### src/rtl/fi_pkg.sv
// Shared types and constants for the fault-injection controller.
// Holds the corruption-mode and FSM state enums plus the LFSR tap table.
package fi_pkg;

  typedef enum logic [1:0] {
    FI_FLIP   = 2'd0,
    FI_STUCK0 = 2'd1,
    FI_STUCK1 = 2'd2,
    FI_RSVD   = 2'd3
  } fi_mode_e;

  typedef enum logic [1:0] {
    StIdle   = 2'd0,
    StArmed  = 2'd1,
    StActive = 2'd2,
    StDone   = 2'd3
  } fi_state_e;

  // Right-shifting Galois feedback masks for maximal-length sequences.
  localparam logic [7:0]  FiTaps8  = 8'hB8;
  localparam logic [15:0] FiTaps16 = 16'hB400;
  localparam logic [31:0] FiTaps32 = 32'h8020_0003;

  // Widths outside the table fall back to a single MSB tap: still never
  // reaches zero from a nonzero seed, though the period is short.
  function automatic logic [63:0] fi_lfsr_taps(int unsigned width);
    case (width)
      8:       return {56'd0, FiTaps8};
      16:      return {48'd0, FiTaps16};
      32:      return {32'd0, FiTaps32};
      default: return 64'd1 << (width - 1);
    endcase
  endfunction

endpackage

### src/rtl/fi_mask_apply.sv
// Combinational corruption stage: applies mask to a datapath word by mode.
// Shareable between several injection controllers.
module fi_mask_apply
  import fi_pkg::*;
#(
  parameter int unsigned DATA_W = 32
) (
  input  logic [DATA_W-1:0] data_in,
  input  logic [DATA_W-1:0] mask,
  input  fi_mode_e          mode,
  input  logic              enable,
  output logic [DATA_W-1:0] data_out
);

  always_comb begin
    data_out = data_in;
    if (enable) begin
      unique case (mode)
        FI_STUCK0:        data_out = data_in & ~mask;
        FI_STUCK1:        data_out = data_in | mask;
        FI_FLIP, FI_RSVD: data_out = data_in ^ mask;
      endcase
    end
  end

endmodule

### src/rtl/fi_inject_ctrl.sv
// Cycle-exact fault-injection controller with free-running core cycle counter.
// Define FI_LFSR_MASK_EN to replace the constant mask by a per-cycle LFSR mask.
module fi_inject_ctrl
  import fi_pkg::*;
#(
  parameter int unsigned DATA_W = 32,
  parameter int unsigned CNT_W  = 32,
  parameter int unsigned DUR_W  = 8
) (
  input  logic              dla_core_clk,
  input  logic              dla_core_rst,
  input  logic              cfg_valid,
  output logic              cfg_ready,
  input  logic [CNT_W-1:0]  cfg_target,
  input  logic [DATA_W-1:0] cfg_mask,
  input  logic [1:0]        cfg_mode,
  input  logic [DUR_W-1:0]  cfg_dur,
  input  logic              abort,
  input  logic [DATA_W-1:0] data_in,
  output logic [DATA_W-1:0] data_out,
  output logic [CNT_W-1:0]  counter,
  output logic              fi_active,
  output logic              fi_done,
  output logic              fi_miss
);

  localparam logic [CNT_W-1:0]  CntOne  = CNT_W'(1);
  localparam logic [DUR_W-1:0]  DurOne  = DUR_W'(1);
  localparam logic [DATA_W-1:0] MaskOne = DATA_W'(1);

  fi_state_e          state_q;
  fi_mode_e           mode_q;
  logic [CNT_W-1:0]   counter_q;
  logic [CNT_W-1:0]   target_q;
  logic [DATA_W-1:0]  mask_q;
  logic [DUR_W-1:0]   dur_q;
  logic [DUR_W-1:0]   remain_q;
  logic               fi_active_q;
  logic               fi_done_q;
  logic               fi_miss_q;
  logic               handshake;
  logic [DATA_W-1:0]  mask_seed;
  logic [DATA_W-1:0]  mask_active_next;

`ifdef FI_LFSR_MASK_EN
  localparam logic [63:0]       TapsAll = fi_lfsr_taps(DATA_W);
  localparam logic [DATA_W-1:0] Taps    = TapsAll[DATA_W-1:0];

  function automatic logic [DATA_W-1:0] lfsr_step(logic [DATA_W-1:0] s);
    return s[0] ? ((s >> 1) ^ Taps) : (s >> 1);
  endfunction

  // An all-zero seed would lock the LFSR at zero.
  assign mask_seed        = (cfg_mask == '0) ? MaskOne : cfg_mask;
  assign mask_active_next = lfsr_step(mask_q);
`else
  assign mask_seed        = cfg_mask;
  assign mask_active_next = mask_q;
`endif

  assign cfg_ready = (state_q == StIdle) || (state_q == StDone);
  // Abort has priority over a simultaneous configuration request.
  assign handshake = cfg_valid && cfg_ready && !abort;

  always_ff @(posedge dla_core_clk) begin
    if (dla_core_rst) begin
      state_q     <= StIdle;
      mode_q      <= FI_FLIP;
      counter_q   <= '0;
      target_q    <= '0;
      mask_q      <= '0;
      dur_q       <= '0;
      remain_q    <= '0;
      fi_active_q <= 1'b0;
      fi_done_q   <= 1'b0;
      fi_miss_q   <= 1'b0;
    end else begin
      counter_q <= counter_q + CntOne;
      unique case (state_q)
        StIdle, StDone: begin
          if (handshake) begin
            target_q  <= cfg_target;
            mask_q    <= mask_seed;
            mode_q    <= fi_mode_e'(cfg_mode);
            dur_q     <= cfg_dur;
            fi_done_q <= 1'b0;
            if (cfg_target > counter_q) begin
              state_q   <= StArmed;
              fi_miss_q <= 1'b0;
            end else begin
              state_q   <= StDone;
              fi_miss_q <= 1'b1;
            end
          end
        end
        StArmed: begin
          if (abort) begin
            state_q <= StIdle;
          end else if (counter_q == target_q) begin
            state_q     <= StActive;
            fi_active_q <= 1'b1;
            remain_q    <= (dur_q == '0) ? DurOne : dur_q;
          end
        end
        StActive: begin
          if (abort) begin
            state_q     <= StIdle;
            fi_active_q <= 1'b0;
          end else begin
            mask_q <= mask_active_next;
            if (remain_q == DurOne) begin
              state_q     <= StDone;
              fi_active_q <= 1'b0;
              fi_done_q   <= 1'b1;
            end else begin
              remain_q <= remain_q - DurOne;
            end
          end
        end
      endcase
    end
  end

  fi_mask_apply #(
    .DATA_W (DATA_W)
  ) u_mask_apply (
    .data_in  (data_in),
    .mask     (mask_q),
    .mode     (mode_q),
    .enable   (fi_active_q),
    .data_out (data_out)
  );

  assign counter   = counter_q;
  assign fi_active = fi_active_q;
  assign fi_done   = fi_done_q;
  assign fi_miss   = fi_miss_q;

endmodule
### config.mk
export PLATFORM = ihp-sg13g2
export DESIGN_NAME = fi_inject_ctrl
export DESIGN_NICKNAME = d
export VERILOG_FILES = /design/src/rtl/fi_pkg.sv /design/src/rtl/fi_mask_apply.sv /design/src/rtl/fi_inject_ctrl.sv
export SDC_FILE = /design/constraint.sdc
export NUM_CORES = 1
export LEC_CHECK = 0
export ABC_AREA = 1
export BUFFER_PORTS_ARGS = -buffer_cell sg13g2_buf_2
export CAP_MARGIN = 25
export CORE_ASPECT_RATIO = 0.5
export CORE_MARGIN = 20
export CORE_UTILIZATION = 50
export DETAILED_ROUTE_END_ITERATION = 12
export MAX_ROUTING_LAYER = Metal4
export PLACE_DENSITY = 0.88
export SLEW_MARGIN = 20
export SYNTH_ARGS = -nofsm -noshare
export SYNTH_HDL_FRONTEND = slang
export SYNTH_SLANG_ARGS = --single-unit
### constraint.sdc
create_clock -name dla_core_clk -period 2.04 [get_ports dla_core_clk]
set_input_delay 0 -clock dla_core_clk [delete_from_list [all_inputs] [get_ports dla_core_clk]]
set_output_delay 0 -clock dla_core_clk [all_outputs]
set_load 0.01 [all_outputs]
### ihp-sg13g2_excerpts/config.mk
# Some lines of ihp-sg13g2/config.mk
# A value set with ?= is a default, which the design's own settings replace.
export DONT_USE_CELLS += \
sg13g2_lgcp_1 \
sg13g2_sighold \
sg13g2_slgcp_1 \
sg13g2_dfrbp_2
export CORE_MARGIN ?= 17.5
export PLACE_DENSITY ?= 0.65
export MIN_ROUTING_LAYER    ?= Metal2
export MAX_ROUTING_LAYER    ?= Metal5
### ihp-sg13g2_excerpts/tech.lef
# Some lines of ihp-sg13g2/lef/sg13g2_tech.lef
LAYER Metal1
  TYPE ROUTING ;
  DIRECTION HORIZONTAL ;
  PITCH 0.42 ;
  WIDTH 0.16 ;
END Metal1
LAYER Metal2
  TYPE ROUTING ;
  DIRECTION VERTICAL ;
  PITCH 0.48 ;
  WIDTH 0.20 ;
END Metal2
LAYER Metal3
  TYPE ROUTING ;
  DIRECTION HORIZONTAL ;
  PITCH 0.42 ;
  WIDTH 0.20 ;
END Metal3
LAYER Metal4
  TYPE ROUTING ;
  DIRECTION VERTICAL ;
  PITCH 0.48 ;
  WIDTH 0.20 ;
END Metal4
LAYER Metal5
  TYPE ROUTING ;
  DIRECTION HORIZONTAL ;
  PITCH 0.42 ;
  WIDTH 0.20 ;
END Metal5
# Some lines of ihp-sg13g2/lef/sg13g2_stdcell.lef
SITE CoreSite
  CLASS CORE ;
  SIZE 0.48 BY 3.78 ;
END CoreSite
### ihp-sg13g2_excerpts/setRC.tcl
# Some lines of ihp-sg13g2/setRC.tcl
# kohm/um and pF/um, for estimates until the routed wires are extracted.
set_layer_rc -layer Metal2 -resistance 2.53519E-03 -capacitance 1.69121E-04
set_layer_rc -layer Metal3 -resistance 1.54329E-03 -capacitance 1.82832E-04
set_layer_rc -layer Metal4 -resistance 6.31424E-04 -capacitance 1.66454E-04
set_layer_rc -layer Metal5 -resistance 6.84051E-04 -capacitance 8.57431E-05
set_wire_rc -signal -resistance 2.07259E-03 -capacitance 1.73072E-04
set_wire_rc -clock -resistance 2.48603E-03 -capacitance 1.44812E-04
### ihp-sg13g2_excerpts/cells.lib
/* Parts of the Liberty data used for synthesis and timing (excerpt, values as in the source). It
   holds, for a selection of cell families, the type with the most instances after synthesis (run
   1). It also covers part of the worst setup path after layout (run 1). Some of that path's arcs
   have their delay table, with only the index points near the path's slews and loads. Everything
   else is left out. */
/* ihp-sg13g2/lib/sg13g2_stdcell_typ_1p20V_25C.lib */
library (sg13g2_stdcell_typ_1p20V_25C) {
  delay_model : table_lookup;
  capacitive_load_unit (1,pf);
  leakage_power_unit : "1pW";
  time_unit : "1ns";
  voltage_unit : "1V";
  input_threshold_pct_fall : 50;
  input_threshold_pct_rise : 50;
  nom_temperature : 25;
  nom_voltage : 1.2;
  output_threshold_pct_fall : 50;
  output_threshold_pct_rise : 50;
  slew_lower_threshold_pct_fall : 20;
  slew_lower_threshold_pct_rise : 20;
  slew_upper_threshold_pct_fall : 80;
  slew_upper_threshold_pct_rise : 80;
  operating_conditions (sg13g2_stdcell_typ_1p20V_25C) {
    process : 1;
    temperature : 25;
    voltage : 1.2;
  }
  lu_table_template (TIMING_DELAY_7x7ds1) {
    variable_1 : input_net_transition;
    variable_2 : total_output_net_capacitance;
  }
  cell (sg13g2_buf_2) {
    area : 9.072;
    pin (X) {
      direction : "output";
      function : "A";
      timing () {
        related_pin : "A";
        timing_sense : positive_unate;
        timing_type : combinational;
        cell_fall (TIMING_DELAY_7x7ds1) {
          index_1 ("0.0186, 0.0966, 0.174, 0.3294");
          index_2 ("0.001, 0.0468");
          values ( \
            "0.0610477, 0.122568", \
            "0.0973287, 0.160149", \
            "0.121182, 0.185907", \
            "0.154834, 0.224317" \
          );
        }
      }
    }
    pin (A) {
      direction : "input";
      capacitance : 0.00261926;
    }
  }
  cell (sg13g2_dfrbpq_1) {
    area : 48.9888;
    cell_leakage_power : 510.516;
    pin (Q) {
      direction : "output";
      function : "IQ";
      timing () {
        related_pin : "CLK";
        timing_sense : non_unate;
        timing_type : rising_edge;
        cell_rise (TIMING_DELAY_7x7ds1) {
          index_1 ("0.0186, 0.0966");
          index_2 ("0.001, 0.0234");
          values ( \
            "0.156312, 0.221556", \
            "0.193883, 0.259702" \
          );
        }
      }
    }
    pin (CLK) {
      direction : "input";
      capacitance : 0.00276968;
    }
    pin (D) {
      direction : "input";
      capacitance : 0.00141962;
    }
    pin (RESET_B) {
      direction : "input";
      capacitance : 0.00508666;
    }
    ff (IQ,IQN) {
      clear : "RESET_B'";
      clocked_on : "CLK";
      next_state : "D";
    }
  }
  cell (sg13g2_inv_1) {
    area : 5.4432;
    cell_leakage_power : 63.0032;
    pin (Y) {
      direction : "output";
      function : "!(A)";
    }
    pin (A) {
      direction : "input";
      capacitance : 0.00286745;
    }
  }
  cell (sg13g2_inv_2) {
    area : 7.2576;
    pin (Y) {
      direction : "output";
      function : "!(A)";
      timing () {
        related_pin : "A";
        timing_sense : negative_unate;
        timing_type : combinational;
        cell_rise (TIMING_DELAY_7x7ds1) {
          index_1 ("0.0186, 0.0966");
          index_2 ("0.001, 0.0468, 0.078");
          values ( \
            "0.0178818, 0.0843021, 0.127549", \
            "0.0336635, 0.126716, 0.171697" \
          );
        }
      }
    }
    pin (A) {
      direction : "input";
      capacitance : 0.00567488;
    }
  }
  cell (sg13g2_nand2_1) {
    area : 7.2576;
    cell_leakage_power : 81.2456;
    pin (Y) {
      direction : "output";
      function : "!(A*B)";
    }
    pin (A) {
      direction : "input";
      capacitance : 0.00288593;
    }
    pin (B) {
      direction : "input";
      capacitance : 0.00297812;
    }
  }
  cell (sg13g2_nand2b_1) {
    area : 9.072;
    pin (Y) {
      direction : "output";
      function : "!(!A_N*B)";
      timing () {
        related_pin : "B";
        timing_sense : negative_unate;
        timing_type : combinational;
        cell_fall (TIMING_DELAY_7x7ds1) {
          index_1 ("0.0186, 0.0966, 0.174");
          index_2 ("0.001, 0.0234");
          values ( \
            "0.0378554, 0.132506", \
            "0.0611691, 0.167966", \
            "0.0754259, 0.198831" \
          );
        }
      }
    }
    pin (A_N) {
      direction : "input";
      capacitance : 0.00224218;
    }
    pin (B) {
      direction : "input";
      capacitance : 0.00302537;
    }
  }
  cell (sg13g2_nor2_2) {
    area : 10.8864;
    pin (Y) {
      direction : "output";
      function : "!(A+B)";
      timing () {
        related_pin : "B";
        timing_sense : negative_unate;
        timing_type : combinational;
        cell_fall (TIMING_DELAY_7x7ds1) {
          index_1 ("0.0186, 0.0966, 0.174");
          index_2 ("0.001, 0.0234");
          values ( \
            "0.0197571, 0.0476104", \
            "0.0386333, 0.0870498", \
            "0.0485818, 0.112864" \
          );
        }
      }
    }
    pin (A) {
      direction : "input";
      capacitance : 0.00580332;
    }
    pin (B) {
      direction : "input";
      capacitance : 0.00560432;
    }
  }
  cell (sg13g2_o21ai_1) {
    area : 9.072;
    cell_leakage_power : 126.64;
    pin (Y) {
      direction : "output";
      function : "!((A1+A2)*B1)";
    }
    pin (A1) {
      direction : "input";
      capacitance : 0.00337155;
    }
    pin (A2) {
      direction : "input";
      capacitance : 0.0033406;
    }
    pin (B1) {
      direction : "input";
      capacitance : 0.00320963;
    }
  }
}
Use of the excerpt's cells after synthesis (run 1):

Cells by type
* inv_1: number 185, total area 1007.0 µm²
* dfrbpq_1: number 119, total area 5829.7 µm²
* nand2_1: number 111, total area 805.6 µm²
* o21ai_1: number 103, total area 934.4 µm²
* nand2b_1: number 5, total area 45.4 µm²
* nor2_2: number 1, total area 10.9 µm²
* buf_2: number 1, total area 9.1 µm²
* inv_2: number 1, total area 7.3 µm²
* other types (24): number 431, total area 4138.6 µm²
* total: number 957, total area 12787.9 µm²

Cell delays on the worst setup path of the routed design (run 1):

Extracted parasitics: loads include the wires, and delays are computed at the effective capacitance, not at the whole load.

* path kind: register to register
* launch clock arrival: 0.3572 ns

Arcs
* dfrbpq_1: arc CLK to Q, edge in and out rise to rise, wire delay to the input 0.0000 ns, input slew 0.0227 ns, fanout 2, load 0.0101 pF, cell delay 0.1848 ns, output arrival 0.5420 ns
* nand2_2: arc B to Y, edge in and out rise to fall, wire delay to the input 0.0001 ns, input slew 0.0504 ns, fanout 3, load 0.0136 pF, cell delay 0.0720 ns, output arrival 0.6142 ns
* nor3_2: arc B to Y, edge in and out fall to rise, wire delay to the input 0.0001 ns, input slew 0.0530 ns, fanout 2, load 0.0119 pF, cell delay 0.1245 ns, output arrival 0.7388 ns
* nand4_1: arc B to Y, edge in and out rise to fall, wire delay to the input 0.0002 ns, input slew 0.1086 ns, fanout 1, load 0.0045 pF, cell delay 0.1293 ns, output arrival 0.8683 ns
* buf_2: arc A to X, edge in and out fall to fall, wire delay to the input 0.0000 ns, input slew 0.0938 ns, fanout 2, load 0.0172 pF, cell delay 0.1180 ns, output arrival 0.9863 ns
* nor3_2: arc C to Y, edge in and out fall to rise, wire delay to the input 0.0005 ns, input slew 0.0399 ns, fanout 2, load 0.0117 pF, cell delay 0.1013 ns, output arrival 1.0882 ns
* nand4_1: arc A to Y, edge in and out rise to fall, wire delay to the input 0.0002 ns, input slew 0.1097 ns, fanout 1, load 0.0030 pF, cell delay 0.1030 ns, output arrival 1.1914 ns
* buf_2: arc A to X, edge in and out fall to fall, wire delay to the input 0.0000 ns, input slew 0.0946 ns, fanout 2, load 0.0167 pF, cell delay 0.1177 ns, output arrival 1.3091 ns
* nor3_2: arc C to Y, edge in and out fall to rise, wire delay to the input 0.0003 ns, input slew 0.0392 ns, fanout 2, load 0.0092 pF, cell delay 0.0898 ns, output arrival 1.3992 ns
* nand4_1: arc A to Y, edge in and out rise to fall, wire delay to the input 0.0001 ns, input slew 0.0952 ns, fanout 2, load 0.0117 pF, cell delay 0.1718 ns, output arrival 1.5711 ns
* nor3_2: arc B to Y, edge in and out fall to rise, wire delay to the input 0.0001 ns, input slew 0.1667 ns, fanout 2, load 0.0117 pF, cell delay 0.1538 ns, output arrival 1.7251 ns
* nand4_1: arc A to Y, edge in and out rise to fall, wire delay to the input 0.0002 ns, input slew 0.1186 ns, fanout 1, load 0.0069 pF, cell delay 0.1387 ns, output arrival 1.8639 ns
* buf_2: arc A to X, edge in and out fall to fall, wire delay to the input 0.0001 ns, input slew 0.1203 ns, fanout 5, load 0.0320 pF, cell delay 0.1470 ns, output arrival 2.0110 ns
* buf_2: arc A to X, edge in and out fall to fall, wire delay to the input 0.0008 ns, input slew 0.0629 ns, fanout 1, load 0.0101 pF, cell delay 0.0940 ns, output arrival 2.1059 ns
* nor2_2: arc A to Y, edge in and out fall to rise, wire delay to the input 0.0002 ns, input slew 0.0293 ns, fanout 3, load 0.0132 pF, cell delay 0.0796 ns, output arrival 2.1856 ns
* nand2b_1: arc B to Y, edge in and out rise to fall, wire delay to the input 0.0001 ns, input slew 0.0954 ns, fanout 1, load 0.0062 pF, cell delay 0.0856 ns, output arrival 2.2713 ns
* inv_2: arc A to Y, edge in and out fall to rise, wire delay to the input 0.0000 ns, input slew 0.0551 ns, fanout 2, load 0.0130 pF, cell delay 0.0458 ns, output arrival 2.3172 ns
* nor2_2: arc B to Y, edge in and out rise to fall, wire delay to the input 0.0001 ns, input slew 0.0386 ns, fanout 1, load 0.0076 pF, cell delay 0.0343 ns, output arrival 2.3516 ns
* nor3_2: arc C to Y, edge in and out fall to rise, wire delay to the input 0.0001 ns, input slew 0.0475 ns, fanout 1, load 0.0051 pF, cell delay 0.0738 ns, output arrival 2.4255 ns

* data arrival time: 2.4256 ns
* data required time: 2.2743 ns
* path slack: -0.1513 ns

==> flow_summary_export.csv, run 1 <==
group,metric,value,unit
sta,tns,-0.764,ns
worst_setup_path,criticalPathCategory,"reg -> reg",
finish,n_fill_cell,1010,
worst_setup_path,end_kind,"flip-flop",
detailed_routing,drc,0,
sta,rsz0062_at_grt,"true",
finish,instances_no_fill,1423,
sta,slew_headroom,0.842,
detailed_routing,routed_wl,37.7,mm
finish,syn2layout_area_growth,42.7,%
grt,first_global_vias,7924,
worst_hold_path,hold_path.startpoint,"cfg_valid",
logic_synthesis,synth_top_cell_by_area,"dfrbpq_1",
worst_setup_path,cp.arrival,2.43,ns
logic_synthesis,synth_seq_cells,119,
worst_setup_path,r2r-end,"counter[29]$_SDFF_PP0_",
grt,grt_start_max_net_pins,17,
worst_hold_path,holdPathStages,4,
grt,grt_antenna_before_repair,0,
worst_setup_path,startpoint_type,"flip-flop",
placement,dpl.hpwl,24.6,mm
power,p_per_area,456,nW/um2
placement,globalplace.congestion,0.616,
grt,grtUsageTotal,0.155,
die,n_tap_cell,0,
grt,overflow,0,
placement,place_area,15300,um2
die,fp.dieH,153,um
worst_setup_path,cp_data_required_time,2.27,ns
die,rows,29,
outcome,status,"finished with violations",
logic_synthesis,syn_avg_cell_area,13.4,um2
sta,drv_fanout,1,
die,initial_core_util,0.517,
clock_network,root_buffer,"buf_8",
detailed_routing,drtIter0Drc,893,
sta,maxSlewViolCount,0,
worst_hold_path,hold_path.class,"in -> reg",
worst_setup_path,r2r-start,"counter[1]$_SDFF_PP0_",
detailed_routing,ant_nets,0,
logic_synthesis,synthTopCellsByArea,"dfrbpq_1 (46%), inv_1 (7.9%), o21ai_1 (7.3%), a21oi_1 (6.7%), nand2_1 (6.3%)",
logic_synthesis,syn_area,12800,um2
sta,fin_ws,-0.151,ns
detailed_routing,dr_total_vias,8651,
sta,finClkSkew,0.00868,ns
placement,placed_cells,1275,
clock_network,clock-sinks,119,
detailed_routing,drt_pass1_iterations,5,
outcome,violations,"fanout limit, setup timing",
sta,hold_violations,0,
die,dieArea,40800,um2
logic_synthesis,netlist_instances,957,
power,irDropWorstVdd,12100,uV
die,design.portCount,178,
finish,nNetsFinal,1526,
logic_synthesis,ys.flop_type,"dfrbpq_1",
clock_network,clk_path_buf_depth,3,
clock_network,path_clk_slew,0.03,ns
power,leakage,564,nW
worst_hold_path,hold_end,"mask_active_next[25]$_SDFFE_PP0P_",
worst_setup_path,reg2reg_slack,-0.15,ns
grt,grt_pass1_wl,54.1,mm
finish,design_area,18300,um2
detailed_routing,vias_per_cell,6.08,
finish,antenna_cells,0,
sta,worstMarginPinSlew,0.396,ns
run,drv_cap,0,
logic_synthesis,synth_top_area_frac,0.456,
sta,max_freq,0.456,GHz
clock_network,insertion_delay,0.36,ns
logic_synthesis,ys.warnings.count,1,
worst_setup_path,r2r_cells,18,
logic_synthesis,synth_cell_types,32,
worst_setup_path,critPathMaxFanout,5,
placement,numPortBuffers,177,
clock_network,htree_levels,5,
detailed_routing,detail_route.wl_per_cell,26.5,um
clock_network,cts_buffers,49,
clock_network,tritoncts,"built",
die,coreArea,24700,um2
die,fp.dieW,266,um
sta,min_period_over_period,1.07,
sta,report.final.setup_viol,7,
sta,finalCriticalPeriod,2.19,ns
logic_synthesis,ys_seq_area_frac,0.456,
finish,drive_gt1_frac,0.182,
[cell usage in the layout, fill, tap and decap left out, types with 6 or more instances in the layout]
cell type	Yosys	final
nor3_1	39	36
nand3_1	15	15
buf_8	6	33
nor3_2	5	8
xor2_1	20	20
nand2_1	111	110
nand4_1	11	11
buf_16	0	16
tiehi	1	119
nor4_1	13	12
o21ai_1	103	103
inv_1	185	189
buf_2	1	184
dfrbpq_1	119	118
a22oi_1	49	49
dlygate4sd3_1	0	76
inv_2	1	6
buf_1	40	82
nor2_1	102	99
a21oi_1	95	95
xnor2_1	7	7
[kinds of logic (layout without fill, tap and decap cells)]
family	after synthesis	after routing	synth area share
compound gates	254	254	0.190
xor+xnor	27	27	0.0306
buf+inv	238	586	0.119
flops	119	119	0.456
other cells	1	119	0.000568
simple gates	318	318	0.204
[registers in the layout (all words and copies together) (netlist names)]
name	cells
remain_q	8
counter	32
state_q	2
mode_q	2
fi_done	1
fi_miss	1
mask_active_next	32
target_q	32
fi_active	1
dur_q	8
[power by group]
part	internal [mW]	switching, mW	total, mW
Clock	2.33	0.988	3.32
Combinational	0.488	0.756	1.24
Sequential	3.61	0.142	3.75
Total	6.43	1.89	8.32
[how the worst max path moves through the flow]
stage / slack, ns / from / cells past startpoint / to
floorplan: 0.003 / counter[0]$_SDFF_PP0_ / 15 / counter[31]$_SDFF_PP0_
global placement: 0.13 / counter[1]$_SDFF_PP0_ / 14 / counter[31]$_SDFF_PP0_
detailed placement: 0.08 / counter[3]$_SDFF_PP0_ / 14 / counter[31]$_SDFF_PP0_
CTS: 0.01 / counter[3]$_SDFF_PP0_ / 14 / counter[31]$_SDFF_PP0_
global route: -0.29 / counter[1]$_SDFF_PP0_ / 18 / counter[29]$_SDFF_PP0_
finish: -0.15 / counter[1]$_SDFF_PP0_ / 18 / counter[29]$_SDFF_PP0_
[synth_stat cells (all sizes together), types with 2 or more instances]
library cell / instances
xnor2: 7
a21o: 2
nor4: 13
o21ai: 103
nor2b: 7
nor2: 103
xor2: 20
dfrbpq: 119
nand2b: 5
a21oi: 95
nand4: 11
a221oi: 5
buf: 52
inv: 186
nand3b: 2
nand2: 114
nor3: 44
nand3: 15
a22oi: 49
[repair_timing]
action	CTS	global route
setup buffers	0	14
resized for setup	0	19
hold buffers	76	0
endpoints found under the hold margin	85	0
setup endpoints to repair	0	12
[critical path: stages (launching register included)]
cell,delay [ns]
dfrbpq_1,0.18
nand2_2,0.07
nor3_2,0.12
nand4_1,0.13
buf_2,0.12
nor3_2,0.10
nand4_1,0.10
buf_2,0.12
nor3_2,0.09
nand4_1,0.17
nor3_2,0.15
nand4_1,0.14
buf_2,0.15
buf_2,0.09
nor2_2,0.08
nand2b_1,0.09
inv_2,0.05
nor2_2,0.03
nor3_2,0.07
[layout make-up]
| cell class | count | area (um2) | area share |
|---|---|---|---|
| flip-flops and latches | 119 | 5830 | 0.319 |
| multi-input cells | 599 | 5480 | 0.300 |
| repair buffers | 342 | 3510 | 0.192 |
| clock buffers | 49 | 1500 | 0.0824 |
| inverters | 186 | 1020 | 0.0561 |
| tie cells | 119 | 864 | 0.0473 |
| clock inverters | 9 | 49.0 | 0.00268 |
[through the flow]
stage | setup WS, ns | total power [mW] | hold WS [ns] | utilization
global placement | 0.128 | 4.77 | 0.185 | 0.618
floorplan | 0.00350 | 4.44 | 0.107 | -
finish | -0.151 | 8.32 | 0.0491 | 0.738
global route | -0.288 | 8.57 | 0.0448 | 0.738
detailed placement | 0.0757 | 4.84 | 0.189 | 0.618
CTS | 0.0132 | 8.21 | 0.0342 | 0.731
[routing by layer]
| metal | global-route usage | up-vias | wire, um |
|---|---|---|---|
| Metal3 | 0.142 | 661 | 13400 |
| Metal1 | - | 4021 | - |
| Metal2 | 0.313 | 3969 | 19900 |
| Metal5 | - | - | 0 |
| Metal4 | 0.0129 | 0 | 4360 |
(Power assumes the default switching activity.)
==> run 2: changes to the inputs <==
Settings changed: CORE_UTILIZATION 50 to 51, PLACE_DENSITY 0.88 to 0.89, SYNTH_HIERARCHICAL from default to 1.
==> run 2 against run 1 <==
  * The flow still finishes with violations (fanout limit, setup timing)
  * Core utilization is 1.8 points higher
  * Critical endpoint unchanged
  * Clock skew barely moved
  * Maximum frequency shrank 3.7%
  * Via count increased by 1.1%
  * Register-to-register slack lost 0.09 ns
==> flow_summary_export.csv, run 2 <==
group,metric,value,unit
outcome,status,"finished with violations",
outcome,violations,"fanout limit, setup timing",
die,fp.dieW,270,um
die,design.portCount,178,
grt,overflow,0,
detailed_routing,metal4WireLength,5.03,mm
sta,drv_fanout,1,
clock_network,root_buffer,"buf_8",
worst_setup_path,startpoint_type,"flip-flop",
clock_network,cts_buffers,49,
detailed_routing,metal2_length,20.8,mm
logic_synthesis,netlist_instances,973,
die,dieArea,41800,um2
power,total_power,8.30,mW
sta,finalCriticalPeriod,2.28,ns
sta,hold_violations,0,
worst_setup_path,criticalPathCategory,"reg -> reg",
die,n_tap_cell,0,
clock_network,htree_levels,5,
grt,grt_pass1_wl,57.5,mm
grt,first_global_vias,8293,
logic_synthesis,ys.flop_type,"dfrbpq_1",
clock_network,clk_path_buf_depth,3,
worst_setup_path,cp.arrival,2.52,ns
power,clockPowerShare,0.402,
logic_synthesis,yosys-top-cells-count,"inv_1 (142), nand2_2 (122), dfrbpq_1 (119)",
sta,slew_headroom,0.875,
die,rows,29,
sta,min_period_over_period,1.12,
clock_network,path_clk_slew,0.03,ns
run,drv_cap,0,
finish,final_cell_mix,"buf_2 (180), inv_1 (148), nand2_2 (127)",
finish,antenna_cells,0,
clock_network,clock-sinks,119,
finish,design_area,19000,um2
placement,numPortBuffers,177,
worst_hold_path,hold_path.class,"in -> reg",
detailed_routing,dr_total_vias,8744,
logic_synthesis,yosys.cell_count.top_type,"inv_1",
placement,dpl.hpwl,25.5,mm
power,p_sw_frac,0.231,
logic_synthesis,syn_area,13500,um2
power,p_per_area,437,nW/um2
detailed_routing,vias_per_cell,6.05,
power,combPwrFrac,0.151,
power,p_switching,1.91,mW
logic_synthesis,synthTopCellsByArea,"dfrbpq_1 (43%), nand2_2 (9.9%), o21ai_1 (6.7%), a21oi_1 (6.5%), inv_1 (5.7%)",
power,power.internal,6.39,mW
logic_synthesis,syn_avg_cell_area,13.8,um2
sta,max_freq,0.439,GHz
logic_synthesis,synth_cell_types,31,
detailed_routing,drc,0,
power,power.share.sequential,0.447,
logic_synthesis,synth_top_area_frac,0.433,
power,irDropWorstVdd,8400,uV
sta,maxSlewViolCount,0,
finish,n_fill_cell,1019,
grt,grt_start_max_net_pins,17,
logic_synthesis,ys_seq_area_frac,0.433,
die,initial_core_util,0.535,
grt,grtUsageTotal,0.162,
finish,drive_gt1_frac,0.289,
sta,holdWs,0.219,ns
sta,rsz0062_at_grt,"true",
die,coreArea,25200,um2
finish,nNetsFinal,1548,
finish,syn2layout_area_growth,41.3,%
die,fp.dieH,155,um
logic_synthesis,ys.warnings.count,4,
power,leakage,553,nW
worst_setup_path,cp_data_required_time,2.29,ns
detailed_routing,ant_nets,0,
finish,post-route-util,0.756,
logic_synthesis,synth_seq_cells,119,
finish,final_common_cell,"buf_2",
sta,fin_ws,-0.236,ns
clock_network,insertion_delay,0.37,ns
detailed_routing,detail_route.wl_per_cell,27.2,um
worst_setup_path,critPathMaxFanout,3,
logic_synthesis,synth_top_cell_by_area,"dfrbpq_1",
placement,globalplace.congestion,0.653,
sta,finClkSkew,0.00876,ns
clock_network,tritoncts,"built",
placement,place_area,16000,um2
sta,worstMarginPinSlew,0.314,ns
sta,report.final.setup_viol,9,
detailed_routing,drtIter0Drc,1102,
detailed_routing,routed_wl,39.4,mm
worst_setup_path,end_kind,"flip-flop",
grt,grt_antenna_before_repair,0,
detailed_routing,drt_pass1_iterations,6,
detailed_routing,wl_metal3,13.6,mm
-- run 2: cell count changes in the layout (fill, tap and decap cells not counted), sizes merged, moves of 2 or more --
cell         delta
nor2            +6
a22oi          -28
buf             -3
inv            -42
dlygate4sd3     +2
nand2          +90
o21ai           -3
nand3           -8
nand2b          +4
nand3b          +4
a21oi           +2
xor2            -5
nand4           +4
a21o            -2
-- run 2: power groups by stage --
stage               combinational [mW]  clock (mW)  sequential (mW)
global placement                  1.00           0             3.71
global route                      1.35        3.45             3.73
finish                            1.25        3.34             3.71
CTS                               1.18        3.29             3.70
detailed placement                1.05           0             3.72
floorplan                        0.729           0             3.68
-- run 2: area by class of cell --
type | instances | area [um2] | area share
Clock inverter | 9 | 49.0 | 0.00258
Timing Repair Buffer | 341 | 3530 | 0.186
Sequential cell | 119 | 5840 | 0.307
Inverter | 144 | 815 | 0.0429
Tie cell | 119 | 864 | 0.0454
Clock buffer | 49 | 1500 | 0.0791
Multi-Input combinational cell | 664 | 6410 | 0.337
-- run 2: worst max-delay path: stages (launching register included) --
cell	delay, ns
dfrbpq_2	0.19
nand2_2	0.08
nor3_2	0.13
nand4_1	0.20
nor3_2	0.15
nand4_1	0.20
nor3_2	0.15
nand4_1	0.20
nor3_2	0.17
nand4_1	0.13
buf_2	0.12
nor3_2	0.11
buf_2	0.13
nand2_2	0.09
nand2_2	0.07
a21oi_2	0.03
-- run 2: per-stage QoR --
stage / TNS, ns / cells / worst slack [ns]
after floorplan: -0.0346 / 1091 / -0.0346
after global placement: 0 / 1301 / 0.124
after detailed placement: 0 / 1302 / 0.0483
after CTS: 0 / 1438 / 0.0165
after global routing: -3.18 / 1445 / -0.385
final: -1.32 / 1445 / -0.236
-- run 2: metal layers --
layer / track usage / part of all wire / up-vias
Metal5: - / 0 / -
Metal4: 0.0185 / 0.13 / 0
Metal3: 0.144 / 0.34 / 707
Metal2: 0.328 / 0.53 / 3975
Metal1: - / - / 4062
-- run 2: final timing paths --
kind / startpoint / endpoint / slack (ns) / depth (start not counted)
worst min register to register: mask_active_next[0]$_SDFFE_PP0P_ / mask_active_next[0]$_SDFFE_PP0P_ / 0.29 / 2
worst max-delay path: counter[1]$_SDFF_PP0_ / counter[29]$_SDFF_PP0_ / -0.24 / 15
worst max register to register: counter[1]$_SDFF_PP0_ / counter[29]$_SDFF_PP0_ / -0.24 / 15
worst min-delay path: cfg_mask[24] / mask_active_next[24]$_SDFFE_PP0P_ / 0.22 / 4
-- run 2: kinds of logic after synthesis --
| logic type | share of synthesized area |
|---|---|
| AO/OA/AOI/OAI | 0.154 |
| other | 0.000540 |
| buffers and inverters | 0.0971 |
| flip-flops | 0.433 |
| XOR/XNOR | 0.0227 |
| AND/OR/NAND/NOR | 0.292 |
-- run 2: what timing repair did --
item / CTS / global route
setup buffers: 0 / 7
pin swaps: 0 / 7
gates resized for setup: 1 / 31
hold buffers: 78 / 0
endpoints found under the hold margin: 82 / 0
setup endpoints to repair: 1 / 11
==> run 3: changes to the inputs <==
Settings changed: CTS_CLUSTER_DIAMETER from default to 50, PLACE_DENSITY 0.89 to 0.79.
==> run 3 against run 2 <==
  * The run still ends with fanout limit, setup timing unresolved
  * Combinational power down 4%
  * Setup slack gained 0.22 ns
  * Largest power group unchanged
  * Count of clock-buffer cells in the layout unchanged
  * Sequential share of layout area barely moved
  * Non-clock buffer count increased by 1
  * Critical endpoint is now counter[31]$_SDFF_PP0_
  * Via count fell by 8.1%
  * Largest cell class unchanged
  * Sequential power about the same
  * Register-to-register slack better by 0.22 ns
  * Critical path type unchanged
==> flow_summary_export.csv, run 3 (synthesized netlist as in run 2, its figures left out) <==
group,metric,value,unit
clock_network,cts_buffers,49,
sta,holdWs,0.205,ns
power,combPwrFrac,0.146,
die,initial_core_util,0.535,
die,design.portCount,178,
finish,antenna_cells,0,
die,fp.dieH,155,um
power,total_power,8.18,mW
finish,post-route-util,0.754,
worst_setup_path,crit_buf_inv,1,
sta,finalCriticalPeriod,2.06,ns
worst_setup_path,crit_path_top_delay_cell,"dfrbpq_2",
worst_hold_path,holdPathStages,3,
finish,final_cell_mix,"buf_2 (186), inv_1 (147), nand2_2 (126)",
clock_network,path_clk_slew,0.03,ns
placement,placed_cells,1303,
worst_setup_path,path_depth,14,
outcome,violations,"fanout limit, setup timing",
worst_setup_path,path_cells,"nand2_2 -> nor3_2 -> nand4_1 -> nor3_2 -> nand4_1 -> nor3_2 -> nand4_1 -> nor3_2 -> nand4_1 -> buf_2 -> nor3_2 -> nand3_1 -> nand2_1 -> nor2b_2",
clock_network,clk_path_buf_depth,3,
sta,slew_headroom,0.878,
power,p_switching,1.79,mW
grt,grtUsageTotal,0.149,
sta,drv_fanout,1,
placement,pre_cts_slack,0.0167,ns
worst_setup_path,end_kind,"flip-flop",
worst_setup_path,startpoint_type,"flip-flop",
detailed_routing,ant_nets,0,
power,power.share.sequential,0.452,
sta,fin_ws,-0.0161,ns
worst_setup_path,critPathMaxFanout,3,
sta,max_freq,0.486,GHz
grt,grt_start_max_net_pins,17,
grt,overflow,0,
power,p_sw_frac,0.219,
worst_hold_path,hold_path.class,"in -> reg",
clock_network,root_buffer,"buf_8",
die,fp.dieW,270,um
worst_setup_path,r2r_cells,14,
detailed_routing,drc,0,
placement,place_area,16000,um2
detailed_routing,dr_total_vias,8037,
worst_setup_path,cp.arrival,2.30,ns
worst_setup_path,criticalPathCategory,"reg -> reg",
placement,numPortBuffers,177,
finish,instances_no_fill,1446,
worst_setup_path,slowest_delay,0.20,ns
sta,rsz0062_at_grt,"true",
power,irDropWorstVdd,7860,uV
detailed_routing,detail_route.wl_per_cell,23.8,um
sta,tns,-0.0315,ns
die,coreArea,25200,um2
detailed_routing,routed_wl,34.5,mm
grt,grt_antenna_before_repair,0,
grt,first_global_vias,8005,
finish,final_common_cell,"buf_2",
sta,finClkSkew,0.00527,ns
run,drv_cap,0,
placement,globalplace.congestion,0.643,
clock_network,tritoncts,"built",
finish,design_area,19000,um2
power,power.internal,6.39,mW
sta,report.final.setup_viol,3,
detailed_routing,drt_pass1_iterations,4,
outcome,status,"finished with violations",
die,dieArea,41800,um2
worst_setup_path,crit_top_cell,"nor3_2",
sta,min_period_over_period,1.01,
finish,nNetsFinal,1549,
clock_network,insertion_delay,0.36,ns
worst_setup_path,cp_data_required_time,2.28,ns
sta,maxSlewViolCount,0,
clock_network,htree_levels,5,
grt,grt_pass1_wl,53.5,mm
worst_setup_path,crit_family,"simple AND/OR/NAND/NOR gates",
detailed_routing,vias_per_cell,5.56,
finish,drive_gt1_frac,0.288,
power,p_per_area,431,nW/um2
finish,syn2layout_area_growth,41.0,%
placement,dpl.hpwl,24.9,mm
power,clockPowerShare,0.401,
finish,n_fill_cell,1090,
clock_network,clock-sinks,119,
die,rows,29,
detailed_routing,drtIter0Drc,697,
power,leakage,539,nW
sta,hold_violations,0,
sta,worstMarginPinSlew,0.306,ns
die,n_tap_cell,0,
==> run 3: path summary, 6_finish.rpt <==
kind | startpoint | end | slack, ns
hold reg to reg | mask_active_next[0]$_SDFFE_PP0P_ | mask_active_next[0]$_SDFFE_PP0P_ | 0.29
setup reg to reg | counter[1]$_SDFF_PP0_ | counter[31]$_SDFF_PP0_ | -0.02
setup / recovery | counter[1]$_SDFF_PP0_ | counter[31]$_SDFF_PP0_ | -0.02
hold / removal | dla_core_rst | fi_done$_SDFFE_PP0P_ | 0.20
==> run 3: routing by layer <==
metal	wire, um	GRT usage	vias to the layer above
Metal1	-	-	4065
Metal2	19700	0.301	3608
Metal3	12600	0.142	364
Metal4	2210	0.00675	0
Metal5	0	-	-
==> run 3: layout make-up <==
class                   count  area (um2)  area share
multi-input cells         664        6380       0.336
tie cells                 119         864      0.0455
flip-flops and latches    119        5830       0.307
clock inverters             9        49.0     0.00258
repair buffers            342        3540       0.187
clock buffers              49        1500      0.0793
inverters                 144         798      0.0421
==> run 3: worst min-delay path, cell delays in order <==
cell and delay, ns:
dlygate4sd3_1 0.35, buf_2 0.12, a21oi_1 0.05
==> run 3: repair_timing <==
item	in CTS	in global routing
hold buffers	78	0
setup endpoints to repair	0	13
hold endpoints to repair	81	0
gates resized for setup	0	21
setup buffers	0	7
==> run 3: power groups by stage <==
stage | registers (mW) | clock network (mW) | logic (mW)
detailed placement | 3.72 | 0 | 1.06
floorplan | 3.68 | 0 | 0.729
global placement | 3.71 | 0 | 1.02
global route | 3.72 | 3.42 | 1.32
finish | 3.70 | 3.28 | 1.20
CTS | 3.70 | 3.29 | 1.16
